<file path="src/rtl/vga_timing_gen.sv">
// ---------------------------------------------------------------------------
// vga_timing_gen
//   Parametrised VGA raster timing generator. A horizontal/vertical counter
//   pair walks the raster in the order sync, back porch, active, front porch.
//   Pixel coordinates and the line/frame strobes are registered one cycle
//   after the counter state. hs/vs/BLANK_n pass through PIX_LAT further
//   stages, so a pixel source with PIX_LAT cycles of latency lines up with
//   them.
//
// Ports
//   vga_clk     in   pixel clock, rising edge
//   reset_n     in   asynchronous active-low reset
//   en          in   run enable; 0 freezes counters and every pipeline stage
//   hs, vs      out  sync outputs, active level HS_POL / VS_POL
//   BLANK_n     out  1 = active video
//   coord_x     out  active column, H_ACTIVE when horizontally outside
//   coord_y     out  active line, V_ACTIVE when vertically outside
//   coord_valid out  both axes inside the active window
//   line_start  out  one-cycle strobe for h_cnt==0
//   frame_start out  one-cycle strobe for h_cnt==0 and v_cnt==0
//   frame_cnt   out  16-bit frame counter (only with VGA_FRAME_CNT_EN)
//
// Optional feature macro: VGA_FRAME_CNT_EN
// ---------------------------------------------------------------------------
module vga_timing_gen #(
  parameter int H_ACTIVE = 640,
  parameter int H_FRONT  = 16,
  parameter int H_SYNC   = 96,
  parameter int H_BACK   = 48,
  parameter int V_ACTIVE = 480,
  parameter int V_FRONT  = 10,
  parameter int V_SYNC   = 2,
  parameter int V_BACK   = 33,
  parameter int HS_POL   = 0,
  parameter int VS_POL   = 0,
  parameter int PIX_LAT  = 0,
  parameter int XW       = 11,
  parameter int YW       = 10
) (
  input  logic          vga_clk,
  input  logic          reset_n,
  input  logic          en,
  output logic          hs,
  output logic          vs,
  output logic          BLANK_n,
  output logic [XW-1:0] coord_x,
  output logic [YW-1:0] coord_y,
  output logic          coord_valid,
  output logic          line_start,
  output logic          frame_start
`ifdef VGA_FRAME_CNT_EN
  ,
  output logic [15:0]   frame_cnt
`endif
);

  localparam int H_TOTAL = H_SYNC + H_BACK + H_ACTIVE + H_FRONT;
  localparam int V_TOTAL = V_SYNC + V_BACK + V_ACTIVE + V_FRONT;
  localparam int H_START = H_SYNC + H_BACK;
  localparam int H_END   = H_START + H_ACTIVE;
  localparam int V_START = V_SYNC + V_BACK;
  localparam int V_END   = V_START + V_ACTIVE;
  localparam int HCW     = 12;
  localparam int VCW     = (V_TOTAL > 2) ? $clog2(V_TOTAL) : 1;
  localparam logic HS_ON = (HS_POL != 0);
  localparam logic VS_ON = (VS_POL != 0);

  if (H_TOTAL > 4096 || PIX_LAT > 15 || PIX_LAT < 0) begin : g_bad_params
    $error("vga_timing_gen: H_TOTAL must be <= 4096 and PIX_LAT within 0..15");
  end

  logic [HCW-1:0]     r_h_cnt;
  logic [VCW-1:0]     r_v_cnt;
  logic [31:0]        w_h_pos;
  logic [31:0]        w_v_pos;
  logic               w_h_last;
  logic               w_v_last;
  logic               w_h_act;
  logic               w_v_act;
  logic               w_hs;
  logic               w_vs;
  logic [XW-1:0]      w_x;
  logic [YW-1:0]      w_y;
  logic [XW-1:0]      r_coord_x;
  logic [YW-1:0]      r_coord_y;
  logic               r_coord_valid;
  logic               r_line_start;
  logic               r_frame_start;
  logic [PIX_LAT:0]   r_hs_pipe;
  logic [PIX_LAT:0]   r_vs_pipe;
  logic [PIX_LAT:0]   r_blank_pipe;

  // Region decode is done in 32 bits so an active window ending exactly at
  // the counter's range limit cannot wrap.
  assign w_h_pos  = 32'(r_h_cnt);
  assign w_v_pos  = 32'(r_v_cnt);
  assign w_h_last = (w_h_pos == 32'(H_TOTAL - 1));
  assign w_v_last = (w_v_pos == 32'(V_TOTAL - 1));
  assign w_h_act  = (w_h_pos >= 32'(H_START)) && (w_h_pos < 32'(H_END));
  assign w_v_act  = (w_v_pos >= 32'(V_START)) && (w_v_pos < 32'(V_END));
  assign w_hs     = (w_h_pos < 32'(H_SYNC)) ? HS_ON : ~HS_ON;
  assign w_vs     = (w_v_pos < 32'(V_SYNC)) ? VS_ON : ~VS_ON;
  assign w_x      = w_h_act ? XW'(w_h_pos - 32'(H_START)) : XW'(H_ACTIVE);
  assign w_y      = w_v_act ? YW'(w_v_pos - 32'(V_START)) : YW'(V_ACTIVE);

  always_ff @(posedge vga_clk or negedge reset_n) begin
    if (!reset_n) begin
      r_h_cnt <= '0;
      r_v_cnt <= '0;
    end else if (en) begin
      if (w_h_last) begin
        r_h_cnt <= '0;
        r_v_cnt <= w_v_last ? '0 : r_v_cnt + 1'b1;
      end else begin
        r_h_cnt <= r_h_cnt + 1'b1;
      end
    end
  end

  // First output stage plus the extra sync/blank delay line; all stages
  // freeze together with the counters.
  always_ff @(posedge vga_clk or negedge reset_n) begin
    if (!reset_n) begin
      r_coord_x     <= XW'(H_ACTIVE);
      r_coord_y     <= YW'(V_ACTIVE);
      r_coord_valid <= 1'b0;
      r_line_start  <= 1'b0;
      r_frame_start <= 1'b0;
      r_hs_pipe     <= {(PIX_LAT+1){~HS_ON}};
      r_vs_pipe     <= {(PIX_LAT+1){~VS_ON}};
      r_blank_pipe  <= '0;
    end else if (en) begin
      r_coord_x       <= w_x;
      r_coord_y       <= w_y;
      r_coord_valid   <= w_h_act && w_v_act;
      r_line_start    <= (r_h_cnt == '0);
      r_frame_start   <= (r_h_cnt == '0) && (r_v_cnt == '0);
      r_hs_pipe[0]    <= w_hs;
      r_vs_pipe[0]    <= w_vs;
      r_blank_pipe[0] <= w_h_act && w_v_act;
      for (int i = 1; i <= PIX_LAT; i++) begin
        r_hs_pipe[i]    <= r_hs_pipe[i-1];
        r_vs_pipe[i]    <= r_vs_pipe[i-1];
        r_blank_pipe[i] <= r_blank_pipe[i-1];
      end
    end
  end

`ifdef VGA_FRAME_CNT_EN
  logic [15:0] r_frame_cnt;

  // Counts on the same edge that loads a high frame_start.
  always_ff @(posedge vga_clk or negedge reset_n) begin
    if (!reset_n) begin
      r_frame_cnt <= '0;
    end else if (en && (r_h_cnt == '0) && (r_v_cnt == '0)) begin
      r_frame_cnt <= r_frame_cnt + 16'd1;
    end
  end

  assign frame_cnt = r_frame_cnt;
`endif

  // Held strobes must not repeat while the raster is frozen.
  assign line_start  = r_line_start & en;
  assign frame_start = r_frame_start & en;
  assign coord_x     = r_coord_x;
  assign coord_y     = r_coord_y;
  assign coord_valid = r_coord_valid;
  assign hs          = r_hs_pipe[PIX_LAT];
  assign vs          = r_vs_pipe[PIX_LAT];
  assign BLANK_n     = r_blank_pipe[PIX_LAT];

endmodule

</file>
<file path="config.mk">
export PLATFORM = asap7
export DESIGN_NAME = vga_timing_gen
export DESIGN_NICKNAME = d
export VERILOG_FILES = /design/src/rtl/vga_timing_gen.sv
export SDC_FILE = /design/constraint.sdc
export NUM_CORES = 1
export LEC_CHECK = 0
export BUFFER_PORTS_ARGS = -buffer_cell BUFx2_ASAP7_75t_R
export CORE_ASPECT_RATIO = 1.4
export CORE_MARGIN = 0.75
export CORE_UTILIZATION = 41
export CORNER = WC
export DETAILED_ROUTE_END_ITERATION = 10
export PLACE_DENSITY = 0.71
export SETUP_SLACK_MARGIN = 5.0
export SKIP_LAST_GASP = 1
export SLEW_MARGIN = 25
export SYNTH_ARGS = -nofsm -noshare
export SYNTH_HDL_FRONTEND = slang
export SYNTH_SLANG_ARGS = --single-unit
</file>
<file path="constraint.sdc">
# times in ps, capacitances in fF
create_clock -name vga_clk -period 520 [get_ports vga_clk]
set_clock_uncertainty 15 [all_clocks]
set_input_delay 0 -clock vga_clk [delete_from_list [all_inputs] [get_ports vga_clk]]
set_output_delay 0 -clock vga_clk [all_outputs]
set_load 1 [all_outputs]
</file>
==> run_summary.xml, run 1 <==
<?xml version="1.0" encoding="UTF-8"?>
<metrics>
  <group name="logic_synthesis">
    <metric name="synth_simple_gate_area_share" unit="%">17.15</metric>
    <metric name="synth_cell_type_count" unit="">34</metric>
    <metric name="synth_commonest_cells" unit="">DFFASRHQNx1_ASAP7_75t_R, INVx1_ASAP7_75t_R, BUFx2_ASAP7_75t_R</metric>
    <metric name="synthArstFlopShare" unit="%">100.0</metric>
    <metric name="synth-compound-area-share" unit="%">15.14</metric>
    <metric name="synthDominantAreaCellType" unit="">DFFASRHQNx1_ASAP7_75t_R</metric>
    <metric name="combinational_family_with_the_most_area_after_synthesis" unit="">simple AND/OR/NAND/NOR gates</metric>
    <metric name="top_ff_cell_synth" unit="">DFFASRHQNx1_ASAP7_75t_R</metric>
    <metric name="yosys.area_share.xor_xnor" unit="%">11.07</metric>
    <metric name="synthTopCellsByArea" unit="">DFFASRHQNx1_ASAP7_75t_R, XOR2x2_ASAP7_75t_R, XNOR2x2_ASAP7_75t_R</metric>
    <metric name="avgSynthCellArea" unit="sq um">0.1554</metric>
    <metric name="syn_area" unit="sq um">36.22</metric>
    <metric name="synth_top_area_share" unit="%">48.15</metric>
    <metric name="synth_warnings" unit="">1</metric>
    <metric name="seq_area_frac_synth" unit="%">48.15</metric>
    <metric name="synth_cells" unit="">233</metric>
    <metric name="post-synth-top-count-cell" unit="">DFFASRHQNx1_ASAP7_75t_R</metric>
    <metric name="yosys.area_share.adder" unit="%">0</metric>
    <metric name="synth_seq_cells" unit="">46</metric>
  </group>
  <group name="sta">
    <metric name="rsz0062_at_grt" unit="">false</metric>
    <metric name="tightest_slew" unit="ps">228.7</metric>
    <metric name="period_needed" unit="ps">471.3</metric>
    <metric name="finalCritPeriodShare" unit="%">90.64</metric>
    <metric name="post-route-worst-setup-slack" unit="ps">48.68</metric>
    <metric name="max_freq" unit="GHz">2.122</metric>
    <metric name="max-slew-margin-rel" unit="%">28.54</metric>
    <metric name="report.final.setup_viol" unit="">0</metric>
    <metric name="final-max-slew-violation-count" unit="">0</metric>
    <metric name="holdWs" unit="ps">1.815</metric>
    <metric name="final_count_of_hold_timing_violations" unit="">0</metric>
    <metric name="finalSetupTns" unit="ps">0</metric>
  </group>
  <group name="place">
    <metric name="dp_hpwl" unit="um">444.3</metric>
    <metric name="preCtsSetupSlack" unit="ps">55.48</metric>
    <metric name="gp_congestion" unit="">0.5333</metric>
    <metric name="dpl-instance-area" unit="sq um">41.93</metric>
    <metric name="portBuffers" unit="">27</metric>
    <metric name="placedCellCount" unit="">380</metric>
  </group>
  <group name="worst_setup_path">
    <metric name="cp_num_buf_inv" unit="">0</metric>
    <metric name="timing.critical_path.to_type" unit="">flip-flop</metric>
    <metric name="critical_path_type" unit="">flip-flop to flip-flop</metric>
    <metric name="worstPathCellList" unit="">OR5x1, OR5x1, OR3x1, XOR2x2</metric>
    <metric name="critical_path.most_common_cell" unit="">OR5x1_ASAP7_75t_R</metric>
    <metric name="max_stage_delay" unit="ps">133</metric>
    <metric name="critPathTopFamily" unit="">simple AND/OR/NAND/NOR gates</metric>
    <metric name="required" unit="ps">562</metric>
    <metric name="worstSetupStartpointType" unit="">flip-flop</metric>
    <metric name="cp_max_fo" unit="">7</metric>
    <metric name="timing.critical_path.slowest_stage_cell" unit="">DFFASRHQNx1_ASAP7_75t_R</metric>
    <metric name="timing.critical_path.arrival" unit="ps">513</metric>
  </group>
  <group name="run_status">
    <metric name="outcome" unit="">completed</metric>
  </group>
  <group name="floorplan">
    <metric name="total_die_area" unit="sq um">119.2</metric>
    <metric name="core_area" unit="sq um">85.15</metric>
    <metric name="num_rows" unit="">40</metric>
    <metric name="start_util" unit="%">42.53</metric>
    <metric name="die_h" unit="um">12.62</metric>
    <metric name="io-pin-count" unit="">30</metric>
    <metric name="fp.dieW" unit="um">9.443</metric>
  </group>
  <group name="grt">
    <metric name="grt_pass1_wl" unit="um">995</metric>
    <metric name="global_route.overflow_total" unit="">0</metric>
    <metric name="grt_start_max_net_pins" unit="">31</metric>
    <metric name="first_global_vias" unit="">2175</metric>
    <metric name="overall_track_demand_over_capacity_in_global_routing" unit="%">6.454</metric>
  </group>
  <group name="drt">
    <metric name="drt_pass1_iterations" unit="">2</metric>
    <metric name="drt_iter0_drc" unit="">50</metric>
    <metric name="ant_nets" unit="">0</metric>
    <metric name="via_per_inst" unit="">5.909</metric>
    <metric name="route.detailed.wl_per_inst" unit="um">1.490</metric>
    <metric name="dr_drc_count" unit="">0</metric>
    <metric name="vias" unit="">2328</metric>
    <metric name="drt_wl_total" unit="um">587</metric>
  </group>
  <group name="power_and_ir_drop">
    <metric name="leakage" unit="nW">386.1</metric>
    <metric name="max-vdd-ir-drop" unit="mV">2.154</metric>
    <metric name="comb_power_share" unit="%">35.4</metric>
    <metric name="seq_power_share" unit="%">46.1</metric>
    <metric name="clkPwrFrac" unit="%">18.5</metric>
    <metric name="p_per_area" unit="nW/um^2">5313</metric>
    <metric name="cell_internal_pwr" unit="mW">0.1490</metric>
    <metric name="total_switching_power" unit="mW">0.07955</metric>
    <metric name="swShare" unit="%">34.75</metric>
  </group>
  <group name="layout">
    <metric name="fin_nets" unit="">316</metric>
    <metric name="fin_cells" unit="">394</metric>
    <metric name="num_antenna_cells" unit="">0</metric>
    <metric name="post_route_cells_drive_above_1_share" unit="%">33.12</metric>
    <metric name="stdcell_area" unit="sq um">43.10</metric>
    <metric name="flow.area_growth_from_synthesis" unit="%">19.00</metric>
  </group>
  <group name="clock_network">
    <metric name="clk_path_buf_depth" unit="">2</metric>
    <metric name="cts_buf_count" unit="">5</metric>
    <metric name="clock_latency" unit="ps">83</metric>
    <metric name="clockRootBuffer" unit="">BUFx4_ASAP7_75t_R</metric>
    <metric name="cts_setup_buffers" unit="">0</metric>
    <metric name="h-tree-depth" unit="">2</metric>
    <metric name="cts_tree" unit="">done</metric>
    <metric name="clk_sinks" unit="">46</metric>
    <metric name="clkTransAtPathRegs" unit="ps">40</metric>
  </group>
  <group name="run">
    <metric name="max-cap-violations" unit="">0</metric>
  </group>
  <group name="min_path">
    <metric name="holdCritPathClass" unit="">input pin to async pin</metric>
  </group>
</metrics>
[state kept, by name, indices dropped and copies added, names as in the netlist]
name           cells
BLANK_n            1
coord_x           10
coord_y            9
hs                 1
r_frame_start      1
r_h_cnt           12
r_line_start       1
r_v_cnt           10
vs                 1
[cells by family (layout without fill, tap and decap cells)]
family / after synthesis / after routing
compound gates: 45 / 45
xor+xnor: 25 / 25
buf+inv: 51 / 86
simple gates: 64 / 64
flops: 46 / 46
other cells: 2 / 48
[worst reg2reg max path: stages (launching register included)]
cell and delay (ps):
DFFASRHQNx1_ASAP7_75t_R 133, OR5x1_ASAP7_75t_R 88, OR5x1_ASAP7_75t_R 100, OR3x1_ASAP7_75t_R 58
XOR2x2_ASAP7_75t_R 52
[layer usage]
metal  GRT usage [%]  wire length (um)  vias up  part of all wire [%]
M7                 0                 0        -                     0
M6                 0                 0        0                     0
M5             2.248                17        0                   2.9
M4             1.912                38       20                   6.5
M3             13.24               307       92                    52
M2             14.23               223     1328                    38
M1                 -                 -      888                     -
[power by group through the flow]
stage | logic, mW | clock network [mW] | registers, mW
finish | 0.0810 | 0.0424 | 0.105
global route | 0.0852 | 0.0459 | 0.107
CTS | 0.0813 | 0.0432 | 0.106
detailed placement | 0.0806 | 0 | 0.108
global placement | 0.0804 | 0 | 0.107
floorplan | 0.0716 | 0 | 0.103
[stage by stage]
step                util (%)  power, mW
floorplan                  -     0.1741
global placement       49.25     0.1873
detailed placement     49.25     0.1883
CTS                    50.62     0.2302
global route           50.62     0.2379
finish                 50.62     0.2290
[layout by cell type, fill, tap and decap left out, types with 2 or more instances in the layout]
| cell type | n |
|---|---|
| OAI21x1_ASAP7_75t_R | 13 |
| AND2x2_ASAP7_75t_R | 9 |
| AND4x1_ASAP7_75t_R | 4 |
| OR5x1_ASAP7_75t_R | 5 |
| INVx1_ASAP7_75t_R | 30 |
| NOR2x1_ASAP7_75t_R | 6 |
| AOI21x1_ASAP7_75t_R | 4 |
| XOR2x2_ASAP7_75t_R | 14 |
| AO21x1_ASAP7_75t_R | 6 |
| AND5x1_ASAP7_75t_R | 4 |
| BUFx2_ASAP7_75t_R | 49 |
| BUFx4_ASAP7_75t_R | 5 |
| OR4x1_ASAP7_75t_R | 5 |
| NAND2x1_ASAP7_75t_R | 5 |
| OA21x2_ASAP7_75t_R | 5 |
| AND3x1_ASAP7_75t_R | 5 |
| DFFASRHQNx1_ASAP7_75t_R | 46 |
| OA211x2_ASAP7_75t_R | 2 |
| OA22x2_ASAP7_75t_R | 3 |
| AOI211x1_ASAP7_75t_R | 2 |
| OR3x1_ASAP7_75t_R | 16 |
| TIEHIx1_ASAP7_75t_R | 46 |
| OAI22x1_ASAP7_75t_R | 8 |
| TIELOx1_ASAP7_75t_R | 2 |
| XNOR2x2_ASAP7_75t_R | 11 |
[layout make-up]
| cell class | count | area [sq um] |
|---|---|---|
| clock buffers | 7 | 0.6561 |
| clock inverters | 1 | 0.07290 |
| fillers | 451 | 42.05 |
| inverters | 31 | 1.371 |
| multi-input cells | 134 | 15.70 |
| flip-flops and latches | 46 | 17.44 |
| well taps | 80 | 2.333 |
| tie cells | 48 | 2.100 |
| repair buffers | 47 | 3.426 |
[timing repair]
action | 4_1_cts | 5_1_grt
resized for setup | 0 | 0
hold buffers | 6 | 0
endpoints found under the hold margin | 40 | 0
[worst paths after layout]
| check | depth (start not counted) | from | endpoint | slack (ps) |
|---|---|---|---|---|
| min in group vga_clk | 5 | en | coord_y[5] | 20 |
| max | 4 | r_h_cnt[0] | r_v_cnt[8] | 49 |
| max reg2reg | 4 | r_h_cnt[0] | r_v_cnt[8] | 49 |
| min reg2reg | 1 | coord_x[3] | coord_x[3] | 66 |
| max in group asynchronous | 5 | reset_n | vs | 354 |
| min | 5 | reset_n | r_v_cnt[2] | 2 |
No activity file was read; power rests on OpenSTA's default activity.
==> inputs of run 2 (changes only) <==
--- a/config.mk
+++ b/config.mk
@@ -6,12 +6,14 @@
 export NUM_CORES = 1
 export LEC_CHECK = 0
 export BUFFER_PORTS_ARGS = -buffer_cell BUFx2_ASAP7_75t_R
+export CELL_PAD_IN_SITES_DETAIL_PLACEMENT = 1
+export CELL_PAD_IN_SITES_GLOBAL_PLACEMENT = 1
 export CORE_ASPECT_RATIO = 1.4
 export CORE_MARGIN = 0.75
 export CORE_UTILIZATION = 41
 export CORNER = WC
 export DETAILED_ROUTE_END_ITERATION = 10
-export PLACE_DENSITY = 0.71
+export PLACE_DENSITY = 0.81
 export SETUP_SLACK_MARGIN = 5.0
 export SKIP_LAST_GASP = 1
 export SLEW_MARGIN = 25
==> run 2 against run 1 <==
Effect of this change:
- via count down 2.1%
- fmax increased by 1.1%
- sequential power is essentially flat
- largest cell class unchanged
- highest routed layer unchanged
==> run_summary.xml, run 2 (synthesis results as in run 1) <==
<?xml version="1.0" encoding="UTF-8"?>
<metrics>
  <group name="drt">
    <metric name="dr_drc_count" unit="">0</metric>
    <metric name="vias" unit="">2278</metric>
    <metric name="ant_nets" unit="">0</metric>
    <metric name="drt_iter0_drc" unit="">59</metric>
    <metric name="via_per_inst" unit="">5.709</metric>
    <metric name="drt_wl_total" unit="um">621</metric>
    <metric name="drt_pass1_iterations" unit="">3</metric>
    <metric name="route.detailed.wl_per_inst" unit="um">1.556</metric>
  </group>
  <group name="run">
    <metric name="max-cap-violations" unit="">0</metric>
  </group>
  <group name="grt">
    <metric name="grt_start_max_net_pins" unit="">32</metric>
    <metric name="first_global_vias" unit="">2167</metric>
    <metric name="grt_pass1_wl" unit="um">1032</metric>
    <metric name="global_route.overflow_total" unit="">0</metric>
    <metric name="overall_track_demand_over_capacity_in_global_routing" unit="%">6.749</metric>
  </group>
  <group name="worst_setup_path">
    <metric name="max_stage_delay" unit="ps">130</metric>
    <metric name="critical_path.most_common_cell" unit="">OR5x1_ASAP7_75t_R</metric>
    <metric name="required" unit="ps">564</metric>
    <metric name="rr_startpoint" unit="">r_h_cnt[0]</metric>
    <metric name="worstPathCellList" unit="">OR5x1, OR5x1, OR2x4, XOR2x2</metric>
    <metric name="critical_path_type" unit="">flip-flop to flip-flop</metric>
    <metric name="timing.critical_path.to_type" unit="">flip-flop</metric>
    <metric name="worst-r2r-setup-slack" unit="ps">54</metric>
    <metric name="timing.critical_path.slowest_stage_cell" unit="">DFFASRHQNx1_ASAP7_75t_R</metric>
    <metric name="timing.critical_path.arrival" unit="ps">510</metric>
    <metric name="logic_depth_of_the_worst_register_to_register_path" unit="">4</metric>
    <metric name="worstSetupStartpointType" unit="">flip-flop</metric>
    <metric name="cp_max_fo" unit="">7</metric>
    <metric name="crit-reg2reg-capture" unit="">r_h_cnt[10]</metric>
  </group>
  <group name="floorplan">
    <metric name="fp.dieW" unit="um">9.443</metric>
    <metric name="die_h" unit="um">12.62</metric>
    <metric name="start_util" unit="%">42.53</metric>
    <metric name="total_die_area" unit="sq um">119.2</metric>
    <metric name="io-pin-count" unit="">30</metric>
    <metric name="core_area" unit="sq um">85.15</metric>
    <metric name="num_rows" unit="">40</metric>
  </group>
  <group name="min_path">
    <metric name="worst_hold_path_depth" unit="">5</metric>
    <metric name="worst_hold_startpoint" unit="">en</metric>
    <metric name="holdCritPathClass" unit="">input pin to flip-flop</metric>
    <metric name="holdPathEnd" unit="">coord_x[6]</metric>
  </group>
  <group name="sta">
    <metric name="holdWs" unit="ps">3.904</metric>
    <metric name="report.final.setup_viol" unit="">0</metric>
    <metric name="max-slew-margin-rel" unit="%">41.98</metric>
    <metric name="finalSetupTns" unit="ps">0</metric>
    <metric name="final-max-slew-violation-count" unit="">0</metric>
    <metric name="rsz0062_at_grt" unit="">false</metric>
    <metric name="final_count_of_hold_timing_violations" unit="">0</metric>
    <metric name="period_needed" unit="ps">466.1</metric>
    <metric name="finalCritPeriodShare" unit="%">89.63</metric>
    <metric name="max_freq" unit="GHz">2.146</metric>
    <metric name="tightest_slew" unit="ps">185.7</metric>
  </group>
  <group name="place">
    <metric name="dp_hpwl" unit="um">475.4</metric>
    <metric name="portBuffers" unit="">27</metric>
    <metric name="gp_congestion" unit="">0.5257</metric>
    <metric name="placedCellCount" unit="">382</metric>
  </group>
  <group name="clock_network">
    <metric name="cts_buf_count" unit="">5</metric>
    <metric name="clk_sinks" unit="">46</metric>
    <metric name="cts_repair_resize_count" unit="">0</metric>
    <metric name="clkTransAtPathRegs" unit="ps">37</metric>
    <metric name="h-tree-depth" unit="">2</metric>
    <metric name="clock_latency" unit="ps">82</metric>
    <metric name="cts_tree" unit="">done</metric>
    <metric name="clk_path_buf_depth" unit="">2</metric>
    <metric name="clockRootBuffer" unit="">BUFx4_ASAP7_75t_R</metric>
  </group>
  <group name="layout">
    <metric name="fin_cells" unit="">399</metric>
    <metric name="final_core_util" unit="%">51.56</metric>
    <metric name="flow.area_growth_from_synthesis" unit="%">21.21</metric>
    <metric name="flip_flop_count_of_the_largest_register_after_layout" unit="">12</metric>
    <metric name="fin_nets" unit="">321</metric>
    <metric name="final_common_cell" unit="">BUFx2_ASAP7_75t_R</metric>
    <metric name="post_route_cells_drive_above_1_share" unit="%">34.17</metric>
    <metric name="regMostFlops" unit="">r_h_cnt</metric>
    <metric name="layout.cells.most_common_list" unit="">BUFx2_ASAP7_75t_R, DFFASRHQNx1_ASAP7_75t_R, TIEHIx1_ASAP7_75t_R</metric>
    <metric name="num_antenna_cells" unit="">0</metric>
  </group>
  <group name="power_and_ir_drop">
    <metric name="p_per_area" unit="nW/um^2">5454</metric>
    <metric name="leakage" unit="nW">401.7</metric>
    <metric name="design_power_total" unit="mW">0.2395</metric>
    <metric name="max-vdd-ir-drop" unit="mV">2.111</metric>
  </group>
  <group name="run_status">
    <metric name="outcome" unit="">completed</metric>
  </group>
</metrics>
-- run 2: what timing repair did --
item,in CTS,in global routing
hold endpoints to repair,36,1
setup buffers,0,0
hold buffers,6,1
-- run 2: final cells by class --
cell class / instances / area [sq um]
multi-input cells: 134 / 15.70
fillers: 541 / 41.25
flip-flops and latches: 46 / 17.44
repair buffers: 52 / 3.995
well taps: 80 / 2.333
tie cells: 48 / 2.100
inverters: 31 / 1.371
clock buffers: 8 / 0.9623
-- run 2: through the flow --
step                      cell area [sq um]  setup slack (ps)
after floorplan                       38.23             28.16
after global routing                  43.90             40.78
final                                 43.90             53.95
after detailed placement              42.08             59.57
after global placement                42.08             63.83
after CTS                             43.48             54.40
-- run 2: how the worst max path moves through the flow --
stage / startpoint / end / slack [ps] / cells after the start
final: r_h_cnt[0] / r_h_cnt[10] / 54 / 4
after global routing: r_h_cnt[5] / r_v_cnt[5] / 41 / 5
after CTS: r_h_cnt[8] / r_v_cnt[5] / 54 / 5
after detailed placement: r_h_cnt[0] / r_h_cnt[10] / 60 / 4
after global placement: r_h_cnt[0] / r_h_cnt[10] / 64 / 4
after floorplan: r_h_cnt[9] / r_v_cnt[5] / 28 / 6
-- run 2: critical path: cells and delay by family, from the launching register on --
kind / cells / cell delay, ps
xor+xnor: 1 / 50
simple gates: 3 / 246
flops: 1 / 130
-- run 2: report_power, final --
part | leakage, nW | internal, mW | switching, mW
registers | 109 | 0.0880 | 0.0183
logic | 276 | 0.0445 | 0.0370
clock network | 16.7 | 0.0264 | 0.0248
total | 402 | 0.159 | 0.0801
-- run 2: layer usage --
layer  track usage, %  wire length, um  share of wire [%]  up-vias
M1                  -                -                  -      898
M2              14.79              239                 38     1277
M3              13.80              329                 53       82
M4              1.773               33                5.3       21
M5              2.698               19                3.1        0
M6                  0                0                  0        0
M7                  0                0                  0        -
